<file path="src/rtl/bmd_256_latency_ctrl.sv">
// Echo-latency controller: stamps each send into BRAM by tag, and on each echo reads the
// stamp back, computes the round-trip latency and keeps min/max/sum/count statistics.
module bmd_256_latency_ctrl #(
    parameter int unsigned CNT_W  = 38,
    parameter int unsigned ADDR_W = 13
) (
    input  logic              clk,
    input  logic              rst_n,
    input  logic              latency_reset_signal,
    input  logic [CNT_W-1:0]  latency_counter,
    input  logic              tx_send_valid,
    output logic              tx_send_ready,
    output logic [ADDR_W-1:0] tx_tag,
    input  logic              rx_echo_valid,
    output logic              rx_echo_ready,
    input  logic [ADDR_W-1:0] rx_echo_tag,
    output logic              bram_ena,
    output logic              bram_wea,
    output logic [ADDR_W-1:0] bram_wr_addr,
    output logic [CNT_W-1:0]  bram_wr_data,
    output logic              bram_reb,
    output logic [ADDR_W-1:0] bram_rd_addr,
    input  logic [CNT_W-1:0]  bram_rd_data,
    output logic              lat_valid,
    output logic [CNT_W-1:0]  lat_value,
    output logic [CNT_W-1:0]  lat_min,
    output logic [CNT_W-1:0]  lat_max,
    output logic [53:0]       lat_sum,
    output logic [31:0]       lat_count,
    output logic [ADDR_W:0]   outstanding,
    output logic              err_unexpected
);
    localparam int unsigned SUM_W     = 54;
    localparam int unsigned SUM_EXT_W = SUM_W + 1;
    localparam int unsigned NUM_W     = 32;
    localparam int unsigned OUT_W     = ADDR_W + 1;
    localparam logic [OUT_W-1:0] DEPTH = {1'b1, {ADDR_W{1'b0}}};

    typedef enum logic [1:0] {IDLE, RD, W1, W2} state_e;

    state_e              state_q;
    logic [ADDR_W-1:0]   wr_ptr_q;
    logic [OUT_W-1:0]    outstanding_q;
    logic                bram_ena_q;
    logic [ADDR_W-1:0]   wr_addr_q;
    logic [CNT_W-1:0]    wr_data_q;
    logic                bram_reb_q;
    logic [ADDR_W-1:0]   rd_addr_q;
    logic [CNT_W-1:0]    t_rx_q;
    logic                lat_valid_q;
    logic [CNT_W-1:0]    lat_value_q;
    logic [CNT_W-1:0]    lat_min_q;
    logic [CNT_W-1:0]    lat_max_q;
    logic [SUM_W-1:0]    lat_sum_q;
    logic [NUM_W-1:0]    lat_count_q;
    logic                err_q;

    logic                send_acc;
    logic                echo_acc;
    logic                echo_ok;
    logic                echo_bad;
    logic [CNT_W-1:0]    lat_diff;
    logic [SUM_EXT_W-1:0] sum_ext;
    logic [SUM_W-1:0]    sum_next;
    logic [NUM_W-1:0]    count_next;

    assign tx_send_ready = (outstanding_q < DEPTH);
    assign rx_echo_ready = (state_q == IDLE);
    assign send_acc      = tx_send_valid && tx_send_ready;
    assign echo_acc      = rx_echo_valid && rx_echo_ready;
    assign echo_ok       = echo_acc && (outstanding_q != '0);
    assign echo_bad      = echo_acc && (outstanding_q == '0);

    // Modular subtraction gives the right answer across a timestamp wrap.
    assign lat_diff   = t_rx_q - bram_rd_data;
    assign sum_ext    = SUM_EXT_W'(lat_sum_q) + SUM_EXT_W'(lat_diff);
    assign sum_next   = sum_ext[SUM_W] ? {SUM_W{1'b1}} : sum_ext[SUM_W-1:0];
    assign count_next = (&lat_count_q) ? lat_count_q : lat_count_q + NUM_W'(1);

    always_ff @(posedge clk or negedge rst_n) begin
        if (!rst_n) begin
            state_q       <= IDLE;
            wr_ptr_q      <= '0;
            outstanding_q <= '0;
            bram_ena_q    <= 1'b0;
            wr_addr_q     <= '0;
            wr_data_q     <= '0;
            bram_reb_q    <= 1'b0;
            rd_addr_q     <= '0;
            t_rx_q        <= '0;
            lat_valid_q   <= 1'b0;
            lat_value_q   <= '0;
            lat_min_q     <= '1;
            lat_max_q     <= '0;
            lat_sum_q     <= '0;
            lat_count_q   <= '0;
            err_q         <= 1'b0;
        end else if (latency_reset_signal) begin
            // User clear wins over any send/echo this cycle and drops an in-flight read.
            state_q       <= IDLE;
            wr_ptr_q      <= '0;
            outstanding_q <= '0;
            bram_ena_q    <= 1'b0;
            wr_addr_q     <= '0;
            wr_data_q     <= '0;
            bram_reb_q    <= 1'b0;
            rd_addr_q     <= '0;
            t_rx_q        <= '0;
            lat_valid_q   <= 1'b0;
            lat_value_q   <= '0;
            lat_min_q     <= '1;
            lat_max_q     <= '0;
            lat_sum_q     <= '0;
            lat_count_q   <= '0;
            err_q         <= 1'b0;
        end else begin
            bram_ena_q  <= send_acc;
            bram_reb_q  <= 1'b0;
            lat_valid_q <= 1'b0;

            if (send_acc) begin
                wr_addr_q <= wr_ptr_q;
                wr_data_q <= latency_counter;
                wr_ptr_q  <= wr_ptr_q + ADDR_W'(1);
            end

            if (send_acc && !echo_ok) begin
                outstanding_q <= outstanding_q + OUT_W'(1);
            end else if (!send_acc && echo_ok) begin
                outstanding_q <= outstanding_q - OUT_W'(1);
            end

            if (echo_bad) begin
                err_q <= 1'b1;
            end

            // Read pipeline: RD issues the BRAM read, data lands in W2.
            case (state_q)
                IDLE: begin
                    if (echo_ok) begin
                        t_rx_q     <= latency_counter;
                        rd_addr_q  <= rx_echo_tag;
                        bram_reb_q <= 1'b1;
                        state_q    <= RD;
                    end
                end
                RD: state_q <= W1;
                W1: state_q <= W2;
                W2: begin
                    state_q     <= IDLE;
                    lat_valid_q <= 1'b1;
                    lat_value_q <= lat_diff;
                    lat_sum_q   <= sum_next;
                    lat_count_q <= count_next;
                    if (lat_diff < lat_min_q) lat_min_q <= lat_diff;
                    if (lat_diff > lat_max_q) lat_max_q <= lat_diff;
                end
                default: state_q <= IDLE;
            endcase
        end
    end

    assign tx_tag         = wr_ptr_q;
    assign outstanding    = outstanding_q;
    assign bram_ena       = bram_ena_q;
    assign bram_wea       = bram_ena_q;
    assign bram_wr_addr   = wr_addr_q;
    assign bram_wr_data   = wr_data_q;
    assign bram_reb       = bram_reb_q;
    assign bram_rd_addr   = rd_addr_q;
    assign lat_valid      = lat_valid_q;
    assign lat_value      = lat_value_q;
    assign lat_min        = lat_min_q;
    assign lat_max        = lat_max_q;
    assign lat_sum        = lat_sum_q;
    assign lat_count      = lat_count_q;
    assign err_unexpected = err_q;

endmodule

</file>
<file path="config.mk">
export PLATFORM = asap7
export DESIGN_NAME = bmd_256_latency_ctrl
export DESIGN_NICKNAME = d
export VERILOG_FILES = /design/src/rtl/bmd_256_latency_ctrl.sv
export SDC_FILE = /design/constraint.sdc
export NUM_CORES = 1
export LEC_CHECK = 0
export BUFFER_PORTS_ARGS = -buffer_cell BUFx2_ASAP7_75t_R
export CAP_MARGIN = 10
export CORE_ASPECT_RATIO = 1.1
export CORE_MARGIN = 1
export CORE_UTILIZATION = 55
export CORNER = BC
export DETAILED_ROUTE_END_ITERATION = 8
export GPL_ROUTABILITY_DRIVEN = 0
export GPL_TIMING_DRIVEN = 0
export PLACE_DENSITY = 0.78
export SLEW_MARGIN = 20
export SYNTH_ARGS = -nofsm -noshare
export SYNTH_HDL_FRONTEND = slang
export SYNTH_SLANG_ARGS = --single-unit
</file>
<file path="constraint.sdc">
# times in ps, capacitances in fF
create_clock -name clk -period 947 [get_ports clk]
set_input_delay 94.7 -clock clk [delete_from_list [all_inputs] [get_ports clk]]
set_output_delay 94.7 -clock clk [all_outputs]
set_load 3 [all_outputs]
</file>
==> run metrics, run 1 <==
most numerous cell types in the synthesized netlist=335 x DFFASRHQNx1, 333 x INVx1, 280 x NAND2x1, 192 x OA211x2, 187 x XNOR2x2; initial standard-cell utilization of the core=0.556; Routed WL per cell=2.78 um; Std-Cell Core Area=680 sq um; leakage power=256 nW; cts-stage hold buffer count=0; Inserted Diodes=0; Worst IR Drop VDD=0.00234 V; FF+latch count, synth=335; fin cells=3771; post-route ant nets=0; gate count of the mapped netlist=2807; critical-path maximum fanout=10; setup TNS after final layout=0 ps; worst flop-to-flop path endpoint=lat_sum[29]; classification of the worst setup path=reg -> reg; critical path startpoint category=flip-flop; Total Routing Usage GR=0.152; CTS HTree Levels=1; Async SR Flop Fraction=1.00; register-to-register path setup slack=327 ps; number of buffers inserted by post-CTS setup repair=0; clock transition at the register clock pins on the worst setup and hold paths after CTS=17 ps; most area-consuming cells after synthesis=DFFASRHQNx1 34%, XNOR2x2 7.9%, NAND2x1 6.5%; proportion of netlist area held by the largest area contributor=0.336; Via density=8.31; clock tree from TritonCTS=built; RSZ-0062 raised after global routing=false; fin worst setup slack=327 ps; final layout net count=3659; wire length of the first global-routing pass=15400 um; Synth Area per Inst=0.135 sq um; Crit path required time=1000 ps; routed length on M2=3460 um; total internal power=1.62 mW; part of the power in registers=0.190; share of post-route cells with drive strength above 1=0.383; part of the total power dissipated in the clock network=0.134; worst hold margin=23.9 ps; Overflow after GRT=0; root buffer cell=BUFx8; number of global-route vias before repair=27600; die boundary width=27.0 um; instance count after placement with tap cells included=3736; share of synthesized area occupied by flip-flops and latches=0.336; transition time of the tightest slew-check pin=248 ps; cell area after technology mapping=379 sq um; number of pins with negative max-slew slack in the final report=0; number of remaining DRC errors=0; routed wire length on M4=1540 um; M3 Wirelength=4970 um; arrival time at the worst endpoint=673 ps; clock sink total=335; switching component of the power=1.42 mW; Design Power=3.04 mW; CTS buffer count=19; Post-Route Skew=9.00 ps; Combinational Power Share=0.676; final hold violations=0; worst reg2reg path startpoint=t_rx_q[0]; post-cts gate resize count=0; net switching share of the total power=0.467; Max-slew headroom=0.224; routed wire length=10500 um; library cell with the highest instance count after synthesis=DFFASRHQNx1; maximum number of pins on one net before global-route repair=98; DRC violation total after the first TritonRoute iteration=834; Vias=31300; TritonRoute pass-1 iters=6; unique cell type count in the Yosys netlist=47; I/O Buffers=389; clock insertion delay at the later pin of the skew report=71 ps; Site Rows=101; outcome=finished clean; Die Ht=29.5 um; main flop type after synthesis=DFFASRHQNx1; r2r worst-path depth=20; Yosys warnings=1; deepest clock path buffer count=3; Tmin final=620 ps; placed wire-length estimate=8470 um; share of the clock period used by the worst path after layout=0.655; class of the tightest hold or removal check=in -> async; I/O pin count=392; leading area contributor after synthesis=DFFASRHQNx1; max cap viols=0; number of setup violations in the final report=0; placement-stage worst setup slack=294 ps; growth of design area from synthesis to finish=15.5%; Die Area=797 sq um; filler cell count=3606; Power Dens Cells=6950 nW/um^2; maximum achievable frequency=1.61 GHz; Critical Path End Type=flip-flop
-- cell type report --
| type | count | area, sq um | share of cell area |
|---|---|---|---|
| tie cells | 335 | 14.7 | 0.0335 |
| flip-flops and latches | 335 | 127 | 0.290 |
| plain buffers | 149 | 11.6 | 0.0266 |
| clock inverters | 7 | 1.15 | 0.00263 |
| multi-input cells | 1989 | 225 | 0.515 |
| repair buffers | 395 | 30.4 | 0.0695 |
| inverters | 333 | 14.6 | 0.0333 |
| well taps | 202 | 5.89 | 0.0135 |
| clock buffers | 26 | 6.79 | 0.0155 |
-- metrics by stage --
stage	utilization	cell area, sq um
global placement	0.628	427
finish	0.643	437
detailed placement	0.630	429
CTS	0.642	437
global route	0.643	437
floorplan	-	393
-- power groups by stage --
stage	combinational (mW)	clock [mW]	sequential, mW
after floorplan	1.72	0	0.573
after global placement	2.00	0	0.586
after detailed placement	2.02	0	0.585
after CTS	2.03	0.409	0.577
after global routing	2.12	0.423	0.583
final	2.06	0.408	0.577
-- placed cells by master, fill, tap and decap left out, types with 22 or more instances in the layout --
| master | count |
|---|---|
| AND2x2 | 103 |
| AND3x1 | 78 |
| AND4x1 | 79 |
| AO21x1 | 137 |
| AO22x1 | 58 |
| AOI21x1 | 59 |
| BUFx16f | 22 |
| BUFx2 | 524 |
| DFFASRHQNx1 | 335 |
| INVx1 | 333 |
| MAJx2 | 62 |
| NAND2x1 | 280 |
| NOR2x1 | 48 |
| OA211x2 | 192 |
| OA21x2 | 64 |
| OAI21x1 | 60 |
| OR2x2 | 66 |
| OR3x1 | 109 |
| OR4x1 | 141 |
| TIEHIx1 | 335 |
| XNOR2x2 | 187 |
| XOR2x2 | 40 |
-- metal layers --
layer | part of all wire | GRT usage
M5 | 0.049 | 0.0451
M2 | 0.33 | 0.350
M6 | 0.00029 | 0
M3 | 0.47 | 0.303
M7 | 0 | 0
M4 | 0.15 | 0.0476
-- registers in the layout, indices dropped and copies added, names as in the netlist, 14 cells and up --
signal,flops
lat_value,38
bram_wr_data,38
lat_sum,54
lat_count,32
lat_max,38
lat_min,38
t_rx_q,38
outstanding,14
-- cell families after synthesis --
group           count (synthesis)  synth area share
simple gates                  963             0.239
buf+inv                       482            0.0692
fa+ha+maj                      70            0.0258
compound gates                728             0.234
xor+xnor                      228            0.0966
other cells                     1          0.000116
flops                         335             0.336
-- critical path, cell delays in order (launching register included) --
cell and delay (ps):
DFFASRHQNx1 57, AND2x2 26, FAx1 103, INVx1 40, FAx1 28, INVx1 18
MAJx2 25, MAJx2 22, MAJx2 22, OA21x2 19, OA31x2 21, OA211x2 28
OR4x1 34, AO211x2 21, AO21x2 25, AO21x1 20, BUFx6f 15, BUFx12f 17
BUFx12f 17, AOI21x1 11, AO21x2 15
-- worst max-delay path by stage --
stage / from / end / slack (ps) / cells after the start
finish: t_rx_q[0] / lat_sum[29] / 327 / 20
global route: t_rx_q[0] / lat_sum[29] / 312 / 20
CTS: t_rx_q[0] / lat_sum[29] / 329 / 20
detailed placement: bram_rd_data[0] / lat_sum[29] / 294 / 21
global placement: rst_n / lat_min[37] / 240 / 1
floorplan: bram_rd_data[0] / lat_sum[1] / 386 / 20
Note: power is estimated with default switching activity, not from simulation.
==> run 2, diff against run 1 <==
--- a/config.mk
+++ b/config.mk
@@ -9,12 +9,12 @@
 export CAP_MARGIN = 10
 export CORE_ASPECT_RATIO = 1.1
 export CORE_MARGIN = 1
-export CORE_UTILIZATION = 55
+export CORE_UTILIZATION = 54
 export CORNER = BC
 export DETAILED_ROUTE_END_ITERATION = 8
 export GPL_ROUTABILITY_DRIVEN = 0
 export GPL_TIMING_DRIVEN = 0
-export PLACE_DENSITY = 0.78
+export PLACE_DENSITY = 0.8
 export SLEW_MARGIN = 20
 export SYNTH_ARGS = -nofsm -noshare
 export SYNTH_HDL_FRONTEND = slang
==> constraint.sdc (replaced) <==
# times in ps, capacitances in fF
create_clock -name clk -period 539 [get_ports clk]
set_input_delay 53.9 -clock clk [delete_from_list [all_inputs] [get_ports clk]]
set_output_delay 53.9 -clock clk [all_outputs]
set_load 3 [all_outputs]
==> run metrics, run 2 (same netlist as run 1, synthesis figures left out) <==
most frequent standard cell in the layout excluding fill and tap cells=BUFx2; worst reg2reg path startpoint=t_rx_q[0]; Power Dens Cells=12100 nW/um^2 (+74%); arrival time at the worst endpoint=585 ps (-88 ps); worst flop-to-flop path endpoint=lat_sum[29]; most frequent cells in the layout=569 x BUFx2, 335 x DFFASRHQNx1, 335 x TIEHIx1, 332 x INVx1, 280 x NAND2x1; DRC violation total after the first TritonRoute iteration=898 (+7.7%); register-to-register path setup slack=8 ps (-319 ps); clock transition at the register clock pins on the worst setup and hold paths after CTS=15 ps (-2 ps); clock sink total=335 (unchanged); leakage power=259 nW (+1.1%); CP Capture Point=lat_sum[29]; number of pins with negative max-slew slack in the final report=0 (unchanged); Total Routing Usage GR=0.149 (-0.00283); Max-slew headroom=0.358 (+0.134); worst hold margin=3.93 ps (-20.0 ps); I/O Buffers=389 (unchanged); Inserted Diodes=0 (unchanged); I/O pin count=392 (unchanged); highest metal used=M5; clock insertion delay at the later pin of the skew report=74 ps (+3 ps); Die Area=811 sq um (+1.7%); share of post-route cells with drive strength above 1=0.394 (+0.0109); clock tree from TritonCTS=built; number of setup violations in the final report=0 (unchanged); deepest clock path buffer count=3 (unchanged); share of the clock period used by the worst path after layout=0.985 (+0.330); root buffer cell=BUFx8; critical path startpoint category=flip-flop; Post-Route Skew=9.97 ps (+0.967 ps); max cap viols=0 (unchanged); class of the tightest hold or removal check=in -> reg; Critical Path End Type=flip-flop; M3 Wirelength=5070 um (+2.0%); Die Ht=29.8 um (+0.86%); maximum achievable frequency=1.88 GHz (+17%); Vias=31500 (+0.69%); growth of design area from synthesis to finish=17.0%; Site Rows=102 (+0.99%); Overflow after GRT=0 (unchanged); TritonRoute pass-1 iters=6 (unchanged); launching element of the worst setup path=t_rx_q[0]; number of remaining DRC errors=0 (unchanged); CTS buffer count=19 (unchanged); placed wire-length estimate=8320 um (-1.7%); final hold violations=0 (unchanged); CTS HTree Levels=1 (unchanged); Routed WL per cell=2.69 um (-3.1%); r2r worst-path depth=21 (+5.0%); routed wire length=10500 um (-0.13%); post-route ant nets=0 (unchanged); transition time of the tightest slew-check pin=205 ps (-42.9 ps); outcome=finished clean; critical-path maximum fanout=10 (unchanged); wire length of the first global-routing pass=15400 um (-0.30%); initial standard-cell utilization of the core=0.546 (-0.0102); Via density=8.12 (-2.3%); routed wire length on M4=1510 um (-2.1%); Design Power=5.37 mW (+77%); Crit path required time=593 ps (-407 ps); Worst IR Drop VDD=0.00445 V (+90%); number of global-route vias before repair=27200 (-1.5%); Tmin final=531 ps (-89.2 ps); die boundary width=27.2 um (+0.86%); routed length on M2=3560 um (+2.9%); maximum number of pins on one net before global-route repair=93 (-5.1%); classification of the worst setup path=reg -> reg; number of flip-flops in the largest register=54 (unchanged); Std-Cell Core Area=693 sq um (+1.9%); final layout net count=3719 (+1.6%)
-- run 2: changes by cell type in the layout (fill, tap and decap cells not counted), moves of 2 or more --
cell / before / now
BUFx3: 9 / 25
INVx3: 2 / 4
BUFx2: 524 / 569
INVx4: 0 / 2
-- run 2: worst min-delay path by stage --
stage	start	end	cells past startpoint
floorplan	rst_n	lat_min[0]	0
global placement	lat_count[31]	lat_count[31]	1
detailed placement	lat_count[31]	lat_count[31]	1
CTS	latency_counter[22]	bram_wr_data[22]	2
global route	latency_counter[23]	t_rx_q[23]	2
finish	latency_counter[16]	bram_wr_data[16]	2
-- run 2: what timing repair did --
action	4_1_cts	5_1_grt
gates resized for setup	0	2
setup buffers	7	8
setup endpoints to repair	92	23
hold buffers	47	0
pin swaps	3	4
hold endpoints to repair	120	0
-- run 2: power breakdown --
part | leakage (nW) | internal [mW] | switching [mW] | total [mW]
registers | 35.5 | 0.851 | 0.157 | 1.01
logic | 216 | 1.66 | 1.99 | 3.65
clock network | 7.07 | 0.351 | 0.356 | 0.707
total | 259 | 2.87 | 2.50 | 5.37
-- run 2: worst max-delay path, stage by stage, from the launching register on --
cell,delay (ps)
DFFASRHQNx1,44
AND2x2,21
FAx1,24
OA211x2,26
BUFx2,22
OAI21x1,16
AO21x1,20
BUFx3,19
AND3x1,16
BUFx3,18
OR3x1,32
AND3x2,24
OR5x1,36
OR4x1,36
AO211x2,21
AO21x2,24
AO21x1,20
BUFx6f,14
BUFx12f,17
BUFx12f,17
AOI21x1,11
AO21x2,15
-- run 2: layout make-up --
class,count,area [sq um]
plain buffers,148,11.6
clock buffers,25,6.56
clock inverters,9,0.816
fillers,3845,250
inverters,333,14.6
multi-input cells,1989,225
flip-flops and latches,335,127
well taps,256,7.46
tie cells,335,14.7
repair buffers,456,34.8
-- run 2: per-layer routing --
metal	vias to the layer above	global-route usage
M7	-	0
M6	0	0
M2	17400	0.360
M4	276	0.0398
M1	11200	-
M3	2663	0.299
M5	0	0.0309
-- run 2: metrics by stage --
step,worst slack [ps],setup TNS (ps),instances,utilization,instance area (sq um)
CTS,1.61,0,3878,0.637,442
finish,7.98,0,3886,0.639,443
global route,-0.924,-0.924,3886,0.639,443
global placement,-105,-7093,3786,0.619,429
floorplan,4.11,0,3141,-,393
detailed placement,-76.9,-3683,3790,0.621,430
==> run 3, diff against run 2 <==
--- a/config.mk
+++ b/config.mk
@@ -7,14 +7,16 @@
 export LEC_CHECK = 0
 export BUFFER_PORTS_ARGS = -buffer_cell BUFx2_ASAP7_75t_R
 export CAP_MARGIN = 10
+export CELL_PAD_IN_SITES_DETAIL_PLACEMENT = 1
+export CELL_PAD_IN_SITES_GLOBAL_PLACEMENT = 1
 export CORE_ASPECT_RATIO = 1.1
 export CORE_MARGIN = 1
-export CORE_UTILIZATION = 54
+export CORE_UTILIZATION = 43
 export CORNER = BC
 export DETAILED_ROUTE_END_ITERATION = 8
 export GPL_ROUTABILITY_DRIVEN = 0
 export GPL_TIMING_DRIVEN = 0
-export PLACE_DENSITY = 0.8
+export PLACE_DENSITY_LB_ADDON = 0.1
 export SLEW_MARGIN = 20
 export SYNTH_ARGS = -nofsm -noshare
 export SYNTH_HDL_FRONTEND = slang
==> run metrics, run 3 (same netlist as run 1, synthesis figures left out) <==
outcome=finished clean; deepest clock path buffer count=3 (unchanged); Site Rows=114 (+12%); initial standard-cell utilization of the core=0.435 (-0.111); Power Dens Cells=12400 nW/um^2 (+2.5%); instance count after placement with tap cells included=3820 (+0.79%); Routed WL per cell=3.03 um (+12%); transition time of the tightest slew-check pin=282 ps (+76.2 ps); growth of design area from synthesis to finish=18.1%; utilization after layout=0.514 (-0.125); Die Ht=33.1 um (+11%); number of setup violations in the final report=0 (unchanged); most frequent standard cell in the layout excluding fill and tap cells=BUFx2; number of remaining DRC errors=0 (unchanged); placed wire-length estimate=9540 um (+15%); share of the clock period used by the worst path after layout=0.985 (about the same); arrival time at the worst endpoint=587 ps (about the same); maximum achievable frequency=1.88 GHz (about the same); post-route ant nets=0 (unchanged); routed wire length=11900 um (+14%); root buffer cell=BUFx8; number of global-route vias before repair=29200 (+7.3%); class of the tightest hold or removal check=in -> reg; Tmin final=531 ps (+0.0516 ps); wire length of the first global-routing pass=17400 um (+13%); final layout net count=3746 (+0.73%); leakage power=262 nW (+1.2%); clock insertion delay at the later pin of the skew report=76 ps (+2 ps); Worst IR Drop VDD=0.00401 V (-9.9%); critical-path maximum fanout=10 (unchanged); die boundary width=30.3 um (+11%); number of pins with negative max-slew slack in the final report=0 (unchanged); Critical Path End Type=flip-flop; DRC violation total after the first TritonRoute iteration=793 (-12%); Overflow after GRT=0 (unchanged); most frequent cells in the layout=574 x BUFx2, 335 x DFFASRHQNx1, 335 x TIEHIx1, 331 x INVx1, 279 x NAND2x1; Total Routing Usage GR=0.137 (-0.0116); fin cells=3944 (+1.5%); max cap viols=0 (unchanged); filler cell count=6120 (+59%); CTS buffer count=20 (+1); final hold violations=0 (unchanged); number of flip-flops in the largest register=54 (unchanged); clock sink total=335 (unchanged); Post-Route Skew=12.8 ps (+2.79 ps); clock tree from TritonCTS=built; Std-Cell Core Area=869 sq um (+25%); classification of the worst setup path=reg -> reg; share of post-route cells with drive strength above 1=0.400 (+0.00600); Vias=32000 (+1.5%); I/O pin count=392 (unchanged); Via density=8.11 (about the same); I/O Buffers=389 (unchanged); setup TNS after final layout=0 ps (unchanged); CTS HTree Levels=1 (unchanged); critical path startpoint category=flip-flop; Inserted Diodes=0 (unchanged); Die Area=1000 sq um (+24%); Max-slew headroom=0.120 (-0.238); clock transition at the register clock pins on the worst setup and hold paths after CTS=14 ps (about the same); TritonRoute pass-1 iters=4 (-2); maximum number of pins on one net before global-route repair=92 (-1.1%); Crit path required time=594 ps (about the same)
## run 3: area by class of cell
cell class / count / area [sq um] / share of cell area
plain buffers: 147 / 11.5 / 0.0257
inverters: 333 / 14.6 / 0.0327
flip-flops and latches: 335 / 127 / 0.284
tie cells: 335 / 14.7 / 0.0328
well taps: 286 / 8.34 / 0.0187
clock inverters: 7 / 0.612 / 0.00137
multi-input cells: 1989 / 225 / 0.505
repair buffers: 483 / 36.8 / 0.0824
clock buffers: 29 / 7.89 / 0.0176
## run 3: what timing repair did
action                                  CTS  global route
pin swaps                                 4            11
endpoints found under the setup margin   95            25
setup buffers                             9            27
endpoints found under the hold margin   142             0
gates cloned                              0             0
hold buffers                             54             0
gates resized for setup                   0             9
## run 3: critical path, stage by stage (launching register included)
cell and delay [ps]:
DFFASRHQNx1 52, XNOR2x2 39, OR4x1 32, OA211x2 27
BUFx2 23, OR4x1 30, AO31x2 22, AO21x1 29
AO21x1 28, NAND2x2 22, XNOR2x2 32, OR3x1 22
OA211x2 35, AO21x1 22, BUFx6f 16, BUFx12f 16
BUFx12f 17, AOI21x1 12, AO21x2 15
## run 3: worst paths after layout
kind / start / end / slack (ps) / cells past startpoint
worst min-delay path: rx_echo_valid / err_unexpected / 8 / 3
worst min register to register: lat_count[31] / lat_count[31] / 42 / 1
max in group asynchronous: rst_n / tx_tag[4] / 304 / 6
worst max-delay path: t_rx_q[17] / lat_sum[29] / 8 / 18
min in group asynchronous: rst_n / lat_min[2] / 14 / 3
worst max register to register: t_rx_q[17] / lat_sum[29] / 8 / 18
## run 3: power by group
part	total (mW)	internal, mW	switching (mW)	leakage [nW]
clock network	0.785	0.421	0.365	8.27
logic	3.76	1.70	2.06	218
registers	1.01	0.852	0.156	35.5
total	5.55	2.97	2.58	262
## run 3: routing by layer
metal / vias up / GRT usage / routed length (um)
M7: - / 0 / 2
M3: 2114 / 0.290 / 5940
M4: 276 / 0.0358 / 1190
M2: 18300 / 0.320 / 4510
M6: 2 / 0 / 0
M5: 2 / 0.0213 / 291
M1: 11300 / - / -
## run 3: per-stage QoR
step | setup WS, ps | instance area [sq um] | total power, mW | hold slack [ps]
floorplan | 4.11 | 393 | 4.02 | 28.1
global placement | -169 | 430 | 4.61 | 40.7
detailed placement | -93.4 | 431 | 4.65 | 41.3
CTS | 0.0881 | 444 | 5.47 | 2.60
global route | -0.160 | 447 | 5.72 | 3.95
finish | 7.93 | 447 | 5.55 | 8.35
